$ cat src/rtl/pc_unit.sv
// pc_unit: fetch program counter with increment, stall hold, redirect load and flush pulse.
// Optional PC_MISALIGN_CHECK_EN traps misaligned redirect targets to TRAP_VECTOR.
module pc_unit #(
    parameter int              XLEN         = 32,
    parameter logic [XLEN-1:0] RESET_VECTOR = '0,
    parameter int              INC          = 4,
    parameter logic [XLEN-1:0] TRAP_VECTOR  = 'h80
) (
    input  logic            clk,
    input  logic            reset,
    input  logic            stall_i,
    input  logic            redirect_i,
    input  logic [XLEN-1:0] target_i,
    output logic [XLEN-1:0] pc_out,
    output logic [XLEN-1:0] pc_next,
    output logic [XLEN-1:0] pc_plus_inc,
    output logic [XLEN-1:0] pc_prev,
    output logic            flush_o,
    output logic            misalign_o
);
    localparam logic [XLEN-1:0] INC_W = XLEN'(INC);
    logic [XLEN-1:0] pc_q, pc_d, prev_q, prev_d, tgt;
    logic            flush_q;
`ifdef PC_MISALIGN_CHECK_EN
    logic mis_q, mis_d;
    always_comb begin
        mis_d = redirect_i && (target_i[1:0] != 2'b00);
        tgt   = mis_d ? TRAP_VECTOR : target_i;
    end
    always_ff @(posedge clk or posedge reset)
        if (reset) mis_q <= 1'b0;
        else       mis_q <= mis_d;
    assign misalign_o = mis_q;
`else
    logic unused_bits;
    assign unused_bits = ^{TRAP_VECTOR, target_i[1:0]};
    assign tgt         = {target_i[XLEN-1:2], 2'b00};
    assign misalign_o  = 1'b0;
`endif
    // pc_prev only moves when the PC actually changes, so a redirect to the current PC keeps it.
    always_comb begin
        pc_d   = redirect_i ? tgt : stall_i ? pc_q : pc_q + INC_W;
        prev_d = (pc_d != pc_q) ? pc_q : prev_q;
    end
    always_ff @(posedge clk or posedge reset)
        if (reset) begin
            pc_q    <= RESET_VECTOR;
            prev_q  <= RESET_VECTOR;
            flush_q <= 1'b0;
        end else begin
            pc_q    <= pc_d;
            prev_q  <= prev_d;
            flush_q <= redirect_i;
        end
    assign pc_out      = pc_q;
    assign pc_next     = pc_d;
    assign pc_plus_inc = pc_q + INC_W;
    assign pc_prev     = prev_q;
    assign flush_o     = flush_q;
endmodule
$ cat config.mk
export PLATFORM = asap7
export DESIGN_NAME = pc_unit
export DESIGN_NICKNAME = d
export VERILOG_FILES = /design/src/rtl/pc_unit.sv
export SDC_FILE = /design/constraint.sdc
export NUM_CORES = 1
export LEC_CHECK = 0
export ABC_CLOCK_PERIOD_IN_PS = 645
export BUFFER_PORTS_ARGS = -buffer_cell BUFx2_ASAP7_75t_R
export CAP_MARGIN = 40
export CORE_MARGIN = 1.5
export CORE_UTILIZATION = 40
export CORNER = WC
export CTS_CLUSTER_DIAMETER = 8
export DETAILED_ROUTE_END_ITERATION = 10
export GPL_ROUTABILITY_DRIVEN = 0
export PLACE_DENSITY = 0.68
export SKIP_CTS_REPAIR_TIMING = 1
export SLEW_MARGIN = 20
export SYNTH_ARGS = -nofsm -noshare
export SYNTH_HDL_FRONTEND = slang
export SYNTH_SLANG_ARGS = --single-unit
$ cat constraint.sdc
# times in ps, capacitances in fF
create_clock -name clk -period 645 [get_ports clk]
set_input_delay 64.5 -clock clk [delete_from_list [all_inputs] [get_ports clk]]
set_output_delay 64.5 -clock clk [all_outputs]
set_load 1 [all_outputs]
==> results.py, run 1 <==
metrics = {
    "pwr": {
        "power_leakage_nw": 942,
        "internal-power_mw": 0.176,
        "clkPwrFrac": 0.283,
        "ir_drop_mv": 1.07,
        "power_mw": 0.266,
        "swShare": 0.336,
        "p_per_area_nw_per_um2": 2990,
        "power.switching_mw": 0.0894,
        "combPwrFrac": 0.373,
        "pwr-share-seq": 0.344,
    },
    "outcome": {
        "violations": "setup timing",
        "status": "finished with violations",
    },
    "detailed_routing": {
        "drcViolationCount": 0,
        "initialDrtViolationCount": 126,
        "via_per_inst": 6.73,
        "wl_m4_um": 273,
        "drt-m2-wl_um": 668,
        "drt-total-wl_mm": 1.99,
        "vias": 5831,
        "wl_m3_um": 942,
        "first_pass_iters": 4,
        "final_antenna_net_count": 0,
        "routedWlPerCell_um": 2.29,
    },
    "global_routing": {
        "track_usage": 0.0921,
        "grt_pass1_vias": 5246,
        "overflow": 0,
        "grt_pass1_wl_mm": 2.88,
        "grt_max_degree": 50,
    },
    "timing": {
        "worst_pin_slew_ps": 234,
        "final.period_utilization": 1.06,
        "period_minus_slack_ps": 686,
        "slew_headroom": 0.269,
        "setup_slack_ps": -41.1,
        "rsz0062_at_grt": "yes",
        "fin_skew_ps": 6.10,
        "clock.fmax_ghz": 1.46,
        "setup_viol_count_final": 20,
        "hold_viol": 0,
        "setup_tns_ps": -417,
        "drv_slew": 0,
    },
    "critical_path": {
        "ff2ff_setup_slack_ps": 15,
        "ff2ff_path_depth": 9,
        "critical_path_arrival_ps": 622,
        "cp_max_fo": 4,
        "cp-start-kind": "flip-flop",
        "critPathCaptureType": "primary output",
        "path_class": "flip-flop to primary output",
        "required_ps": 581,
    },
    "yosys": {
        "yosysWarnings": 1,
        "syn-cell-area_um2": 66.3,
        "synthAdderAreaFrac": 0,
        "ys_ff_latch": 65,
        "ys_seq_area_frac": 0.372,
        "netlist_instances": 492,
        "synth_top_area_cell": "DFFASRHQNx1",
        "synth_compound_area_frac": 0.179,
        "yosys.area_share.simple": 0.208,
        "synth_top_cell_area_share": 0.372,
        "synth_xor_area_frac": 0.128,
        "synth_comb_area_leader": "simple AND/OR/NAND/NOR gates",
        "synthTopCellsByArea": "DFFASRHQNx1 37%, XNOR2x2 8.5%, AOI21x1 6.7%",
        "synth.distinct_cells": 33,
        "avgSynthCellArea_um2": 0.135,
    },
    "floorplan": {
        "die_area_um2": 252,
        "io_pins": 166,
        "die_h_um": 15.9,
        "fp.dieW_um": 15.9,
        "start_util": 0.407,
        "fp.coreArea_um2": 163,
        "rows": 47,
    },
    "finish": {
        "num_antenna_cells": 0,
        "final_common_cell": "BUFx2",
        "final_cell_mix": "200 x BUFx2, 68 x INVx1, 65 x DFFASRHQNx1, 65 x TIEHIx1, 38 x AOI21x1",
        "drive_gt1_frac": 0.495,
        "syn2layout_area_growth_pct": 34.3,
        "nNetsFinal": 804,
    },
    "worst_hold_path": {
        "hold_class": "input pin to flip-flop",
        "hold_path_depth": 3,
    },
    "cts": {
        "numCtsBuffers": 9,
        "path_clk_slew_ps": 33,
        "htree_levels": 3,
        "cts_tree": "built",
        "root_buffer": "BUFx4",
        "insertion_delay_ps": 93,
        "cts_buffer_depth": 2,
        "cts.sinks": 65,
    },
    "placement": {
        "place_hpwl_mm": 1.54,
        "port_buffers": 162,
    },
    "job": {
        "maxCapViolCount": 0,
    },
}
worst max-delay path: stages (launching register included):
cell and delay, ps:
DFFASRHQNx1 109, OR4x1 67, OR5x1 83, OR3x1 59, BUFx3 37, OA21x2 40
OR3x1 45, OA21x2 29, OAI21x1 23, BUFx3 35
power groups by stage:
stage	Combinational, mW	Sequential (mW)	Clock (mW)
finish	0.0992	0.0917	0.0753
global route	0.104	0.0921	0.0788
CTS	0.0954	0.0916	0.0756
detailed placement	0.0950	0.0934	0
global placement	0.0945	0.0932	0
floorplan	0.0624	0.0921	0
cell usage after synthesis:
cell          n
AO21x2        1
DFFASRHQNx1  65
AND5x1        1
BUFx4f        1
OR4x1        10
TIEHIx1       1
OAI21x1      11
XNOR2x2      35
BUFx12f       4
AOI211x1      1
BUFx6f        1
INVx1        70
AOI21x1      38
NOR2x1       11
BUFx3         3
NOR3x1        1
XOR2x2       18
BUFx2        38
AND3x1        6
OA211x2       6
OR5x1         8
AO32x1        1
AO21x1       37
NAND2x1       8
AND2x2       23
OA22x2        2
OR3x1        24
OA21x2       15
NAND3x2       1
OR2x6         1
OR2x2        13
AND4x1       36
TIELOx1       1
per-stage QoR:
stage	hold WS, ps	cells	worst slack (ps)	cell area [µm²]	utilization
CTS	-4.35	822	-66.6	84.8	0.520
floorplan	45.6	556	10.2	69.1	-
global placement	97.5	806	22.7	82.9	0.508
global route	1.10	867	-59.5	89.1	0.546
finish	6.86	867	-41.1	89.1	0.546
detailed placement	99.6	806	19.7	82.9	0.508
cells by family after synthesis:
family / Yosys count
buffers and inverters: 117
AND/OR/NAND/NOR: 143
other: 2
flip-flops: 65
AO/OA/AOI/OAI: 112
XOR/XNOR: 53
per-layer routing:
metal / up-vias / GRT usage / part of all wire
M1: 2120 / - / -
M2: 3074 / 0.200 / 0.34
M3: 513 / 0.183 / 0.47
M4: 120 / 0.0383 / 0.14
M5: 4 / 0.0286 / 0.051
M6: 0 / 0 / 0
M7: - / 0 / 0
sequential cells by signal (all words and copies together), names as in the netlist:
| signal | count |
|---|---|
| pc_prev | 32 |
| flush_o | 1 |
| pc_out | 32 |
layout make-up:
type / count / area, µm²
Multi-Input combinational cell: 309 / 34.5
Tie cell: 66 / 2.89
Tap cell: 94 / 2.74
Timing Repair Buffer: 247 / 19.2
Sequential cell: 65 / 24.6
Clock inverter: 3 / 0.219
Clock buffer: 13 / 1.71
Fill cell: 863 / 74.0
Inverter: 70 / 3.11
path summary, 6_finish.rpt:
check / start / to
min in group asynchronous: reset / pc_prev[1]
hold reg to reg: pc_out[0] / pc_prev[0]
setup / recovery: pc_out[11] / pc_next[30]
hold / removal: target_i[15] / pc_out[15]
max in group asynchronous: reset / pc_prev[4]
setup reg to reg: pc_out[3] / pc_prev[0]
No activity file was read; power rests on OpenSTA's default activity.
==> run 2, diff against run 1 <==
--- a/config.mk
+++ b/config.mk
@@ -8,6 +8,7 @@
 export ABC_CLOCK_PERIOD_IN_PS = 645
 export BUFFER_PORTS_ARGS = -buffer_cell BUFx2_ASAP7_75t_R
 export CAP_MARGIN = 40
+export CORE_ASPECT_RATIO = 1.5
 export CORE_MARGIN = 1.5
 export CORE_UTILIZATION = 40
 export CORNER = WC
@@ -16,7 +17,7 @@
 export GPL_ROUTABILITY_DRIVEN = 0
 export PLACE_DENSITY = 0.68
 export SKIP_CTS_REPAIR_TIMING = 1
-export SLEW_MARGIN = 20
+export SLEW_MARGIN = 15
 export SYNTH_ARGS = -nofsm -noshare
 export SYNTH_HDL_FRONTEND = slang
 export SYNTH_SLANG_ARGS = --single-unit
==> run 2 against run 1 <==
The run still ends with setup timing unresolved; combinational power is 2.4% lower; die area is 0.63% higher; wire length is 1.0% lower; sequential power hardly changed; cell count is 0.35% higher; global-route usage is 0.12 points lower; critical path depth is 1 lower; first-iteration DRC count is 24% higher.
==> results.py, run 2 (synthesized netlist as in run 1, its figures left out) <==
metrics = {
    "critical_path": {
        "critPathCaptureType": "primary output",
        "required_ps": 581,
        "critical_path_arrival_ps": 622,
        "cp-start-kind": "flip-flop",
        "cp_slowest_cell": "OR5x1",
        "cp_max_fo": 5,
        "worstPathCellList": "OR5x1 > OR3x1 > OR4x1 > OR3x1 > AOI21x1 > AO21x1 > AO21x1 > BUFx3",
        "critical_path_buf_inv_count": 1,
        "cpPeakStageDelay_ps": 99,
        "path_class": "flip-flop to primary output",
        "critPathTopFamily": "simple AND/OR/NAND/NOR gates",
    },
    "timing": {
        "clock.fmax_ghz": 1.46,
        "fin_skew_ps": 6.82,
        "drv_slew": 0,
        "rsz0062_at_grt": "yes",
        "fin_hold_ws_ps": 5.06,
        "setup_slack_ps": -41.5,
        "final.period_utilization": 1.06,
        "period_minus_slack_ps": 686,
        "hold_viol": 0,
        "slew_headroom": 0.271,
        "worst_pin_slew_ps": 233,
        "setup_viol_count_final": 18,
    },
    "detailed_routing": {
        "drt-total-wl_mm": 1.97,
        "routedWlPerCell_um": 2.26,
        "drcViolationCount": 0,
        "final_antenna_net_count": 0,
        "first_pass_iters": 2,
        "initialDrtViolationCount": 156,
        "via_per_inst": 6.51,
        "vias": 5667,
    },
    "placement": {
        "port_buffers": 162,
        "pre_cts_ws_ps": 34.5,
        "placed_cell_area_um2": 83.3,
        "place_hpwl_mm": 1.57,
        "placed_cells": 827,
    },
    "pwr": {
        "internal-power_mw": 0.166,
        "swShare": 0.346,
        "ir_drop_mv": 1.17,
        "pwr-share-seq": 0.359,
        "clkPwrFrac": 0.262,
        "power.switching_mw": 0.0884,
        "p_per_area_nw_per_um2": 2920,
        "combPwrFrac": 0.380,
        "power_leakage_nw": 888,
    },
    "floorplan": {
        "start_util": 0.411,
        "die_h_um": 18.8,
        "die_area_um2": 254,
        "fp.coreArea_um2": 161,
        "fp.dieW_um": 13.5,
        "io_pins": 166,
        "rows": 57,
    },
    "finish": {
        "final_common_cell": "BUFx2",
        "layout.cells.non_filler": 870,
        "num_antenna_cells": 0,
        "final_cell_mix": "206 x BUFx2, 68 x INVx1, 65 x DFFASRHQNx1, 65 x TIEHIx1, 38 x AOI21x1",
        "syn2layout_area_growth_pct": 31.9,
        "fin_area_um2": 87.5,
        "nNetsFinal": 787,
        "fill_cells": 927,
        "drive_gt1_frac": 0.483,
    },
    "job": {
        "maxCapViolCount": 0,
    },
    "outcome": {
        "status": "finished with violations",
        "violations": "setup timing",
    },
    "cts": {
        "numCtsBuffers": 9,
        "cts_buffer_depth": 2,
        "insertion_delay_ps": 92,
        "htree_levels": 3,
        "root_buffer": "BUFx4",
        "cts_tree": "built",
        "path_clk_slew_ps": 35,
        "cts.sinks": 65,
    },
    "global_routing": {
        "grt_pass1_wl_mm": 2.87,
        "grt_pass1_vias": 5267,
        "track_usage": 0.0909,
        "overflow": 0,
        "grt_max_degree": 48,
    },
    "worst_hold_path": {
        "hold_class": "input pin to flip-flop",
    },
}
[run 2: cell types whose count changed in the layout (fill, tap and decap cells not counted), sizes merged]
cell | before | now
INV | 73 | 74
BUF | 260 | 243
OR2 | 15 | 14
[run 2: per-layer routing]
| metal | share of wire | vias up | routed length, µm | track usage |
|---|---|---|---|---|
| M7 | 0 | - | 0 | 0 |
| M6 | 0 | 0 | 0 | 0 |
| M5 | 0.074 | 0 | 146 | 0.0422 |
| M4 | 0.097 | 112 | 191 | 0.0304 |
| M3 | 0.52 | 424 | 1020 | 0.198 |
| M2 | 0.31 | 3046 | 607 | 0.171 |
| M1 | - | 2085 | - | - |
[run 2: worst paths after layout]
| check | slack [ps] | end | from | cells after the start |
|---|---|---|---|---|
| setup / recovery | -41 | pc_next[29] | pc_out[3] | 8 |
| hold / removal | 5 | pc_out[3] | target_i[3] | 2 |
| setup reg to reg | 30 | pc_prev[30] | pc_out[3] | 9 |
| hold reg to reg | 94 | pc_prev[9] | pc_out[9] | 1 |
| max in group asynchronous | 437 | pc_prev[30] | reset | 3 |
| min in group asynchronous | 23 | pc_out[6] | reset | 2 |
[run 2: layout make-up]
| type | count | area [µm²] | share of cell area |
|---|---|---|---|
| Tap cell | 114 | 3.32 | 0.0380 |
| Multi-Input combinational cell | 308 | 34.3 | 0.392 |
| Tie cell | 66 | 2.89 | 0.0330 |
| Sequential cell | 65 | 24.6 | 0.282 |
| Inverter | 70 | 3.11 | 0.0355 |
| Clock buffer | 12 | 1.37 | 0.0157 |
| Timing Repair Buffer | 231 | 17.5 | 0.200 |
| Clock inverter | 4 | 0.306 | 0.00350 |
[run 2: metrics by stage]
stage                     setup TNS [ps]   util  power (mW)
final                               -319  0.543       0.255
after global routing                -618  0.543       0.264
after CTS                           -595  0.527       0.253
after detailed placement               0  0.517       0.188
after global placement                 0  0.517       0.187
after floorplan                        0      -       0.154
[run 2: power groups by stage]
stage | logic [mW] | clock network (mW) | registers, mW
2_1_floorplan | 0.0624 | 0 | 0.0921
4_1_cts | 0.0947 | 0.0670 | 0.0916
5_1_grt | 0.102 | 0.0700 | 0.0922
3_5_place_dp | 0.0944 | 0 | 0.0934
3_3_place_gp | 0.0937 | 0 | 0.0933
6_report | 0.0968 | 0.0667 | 0.0916
==> run 3, diff against run 2 <==
--- a/config.mk
+++ b/config.mk
@@ -16,7 +16,6 @@
 export DETAILED_ROUTE_END_ITERATION = 10
 export GPL_ROUTABILITY_DRIVEN = 0
 export PLACE_DENSITY = 0.68
-export SKIP_CTS_REPAIR_TIMING = 1
 export SLEW_MARGIN = 15
 export SYNTH_ARGS = -nofsm -noshare
 export SYNTH_HDL_FRONTEND = slang
==> run 3 against run 2 <==
The run still ends with setup timing unresolved; via count rose by 1.2%; global-route usage rose by 0.11 points; sequential power barely moved; largest cell class unchanged.
==> results.py, run 3 (synthesized netlist as in run 1, its figures left out) <==
metrics = {
    "cts": {
        "path_clk_slew_ps": 36,
        "cts.sinks": 65,
        "numCtsBuffers": 9,
        "insertion_delay_ps": 92,
        "htree_levels": 3,
        "root_buffer": "BUFx4",
        "cts_hold_buf": 0,
        "cts_buffer_depth": 2,
        "cts_tree": "built",
    },
    "timing": {
        "slew_headroom": 0.264,
        "clock.fmax_ghz": 1.48,
        "period_minus_slack_ps": 677,
        "setup_viol_count_final": 16,
        "drv_slew": 0,
        "rsz0062_at_grt": "yes",
        "final.period_utilization": 1.05,
        "fin_skew_ps": 7.07,
        "hold_viol": 0,
        "setup_slack_ps": -32.4,
        "worst_pin_slew_ps": 235,
    },
    "placement": {
        "place_hpwl_mm": 1.57,
        "placed_cell_area_um2": 83.3,
        "port_buffers": 162,
    },
    "floorplan": {
        "die_h_um": 18.8,
        "die_area_um2": 254,
        "io_pins": 166,
        "rows": 57,
        "start_util": 0.411,
        "fp.coreArea_um2": 161,
        "fp.dieW_um": 13.5,
    },
    "critical_path": {
        "path_class": "flip-flop to primary output",
        "critPathCaptureType": "primary output",
        "cp-start-kind": "flip-flop",
        "cp_max_fo": 4,
        "required_ps": 581,
        "critical_path_arrival_ps": 613,
    },
    "detailed_routing": {
        "drt-total-wl_mm": 1.98,
        "drcViolationCount": 0,
        "final_antenna_net_count": 0,
        "initialDrtViolationCount": 162,
        "wl_m3_mm": 1.02,
        "routedWlPerCell_um": 2.25,
        "via_per_inst": 6.50,
        "drt-m2-wl_um": 609,
        "first_pass_iters": 3,
        "vias": 5733,
        "wl_m4_um": 197,
    },
    "pwr": {
        "pwr-share-seq": 0.355,
        "power.switching_mw": 0.0893,
        "clkPwrFrac": 0.261,
        "combPwrFrac": 0.384,
        "ir_drop_mv": 1.18,
        "internal-power_mw": 0.167,
        "swShare": 0.347,
        "p_per_area_nw_per_um2": 2910,
        "power_leakage_nw": 909,
        "power_mw": 0.257,
    },
    "global_routing": {
        "track_usage": 0.0921,
        "overflow": 0,
        "grt_pass1_wl_mm": 2.91,
        "grt_max_degree": 48,
        "grt_pass1_vias": 5397,
    },
    "finish": {
        "final_common_cell": "BUFx2",
        "num_antenna_cells": 0,
        "final_cell_mix": "213 x BUFx2, 68 x INVx1, 65 x DFFASRHQNx1, 65 x TIEHIx1, 38 x AOI21x1",
        "multi_input_area_um2": 34.3,
        "fill_cells": 921,
        "syn2layout_area_growth_pct": 33.6,
        "drive_gt1_frac": 0.491,
        "fin_area_um2": 88.6,
        "regArea_um2": 24.6,
        "nNetsFinal": 799,
    },
    "job": {
        "maxCapViolCount": 0,
    },
    "worst_hold_path": {
        "hold_class": "input pin to flip-flop",
    },
    "outcome": {
        "violations": "setup timing",
        "status": "finished with violations",
    },
}
[run 3: cell count changes in the layout (fill, tap and decap cells not counted), sizes merged]
cell	delta
BUF	+12
[run 3: per-stage QoR]
step	hold WS, ps	util	TNS, ps	std cells	setup slack [ps]
after global placement	99.8	0.517	0	827	36.5
final	5.17	0.549	-236	882	-32.4
after floorplan	45.6	-	0	556	10.2
after detailed placement	97.6	0.517	0	827	34.5
after global routing	2.01	0.549	-671	882	-46.9
after CTS	4.07	0.541	-275	866	-33.0
[run 3: power groups by stage]
| stage | combinational (mW) | sequential (mW) | clock [mW] |
|---|---|---|---|
| 3_5_place_dp | 0.0944 | 0.0934 | 0 |
| 4_1_cts | 0.0977 | 0.0916 | 0.0670 |
| 2_1_floorplan | 0.0624 | 0.0921 | 0 |
| 5_1_grt | 0.104 | 0.0922 | 0.0701 |
| 6_report | 0.0988 | 0.0915 | 0.0671 |
| 3_3_place_gp | 0.0937 | 0.0933 | 0 |
[run 3: worst max-delay path: stages, from the launching register on]
cell	delay [ps]
DFFASRHQNx1	113
OR4x1	69
OR5x1	71
BUFx3	39
OR2x6	41
OR3x1	59
OAI21x1	22
OA211x2	44
AO21x1	32
BUFx3	31
[run 3: final timing paths]
check / startpoint / end / slack, ps / cells after the start
min in group asynchronous: reset / pc_out[6] / 22 / 2
worst max-delay path: pc_out[13] / pc_next[25] / -32 / 9
worst min register to register: pc_out[1] / pc_prev[1] / 95 / 1
worst min-delay path: target_i[3] / pc_out[3] / 5 / 2
max in group asynchronous: reset / pc_prev[31] / 435 / 3
worst max register to register: pc_out[6] / pc_prev[0] / 3 / 9
[run 3: area by class of cell]
| class | instances | area share |
|---|---|---|
| Clock buffer | 12 | 0.0155 |
| Clock inverter | 4 | 0.00346 |
| Inverter | 70 | 0.0351 |
| Multi-Input combinational cell | 308 | 0.388 |
| Sequential cell | 65 | 0.278 |
| Tap cell | 114 | 0.0375 |
| Tie cell | 66 | 0.0326 |
| Timing Repair Buffer | 243 | 0.210 |
[run 3: per-layer routing]
layer / up-vias / global-route usage / share of wire
M1: 2109 / - / -
M2: 3070 / 0.172 / 0.31
M3: 440 / 0.203 / 0.52
M4: 114 / 0.0305 / 0.099
M5: 0 / 0.0415 / 0.076
M6: 0 / 0 / 0
M7: - / 0 / 0
[run 3: repair_timing]
item,in CTS,in global routing
pin swaps,20,15
cloned,0,0
gates resized for setup,19,10
setup endpoints to repair,16,19
setup buffers,24,16
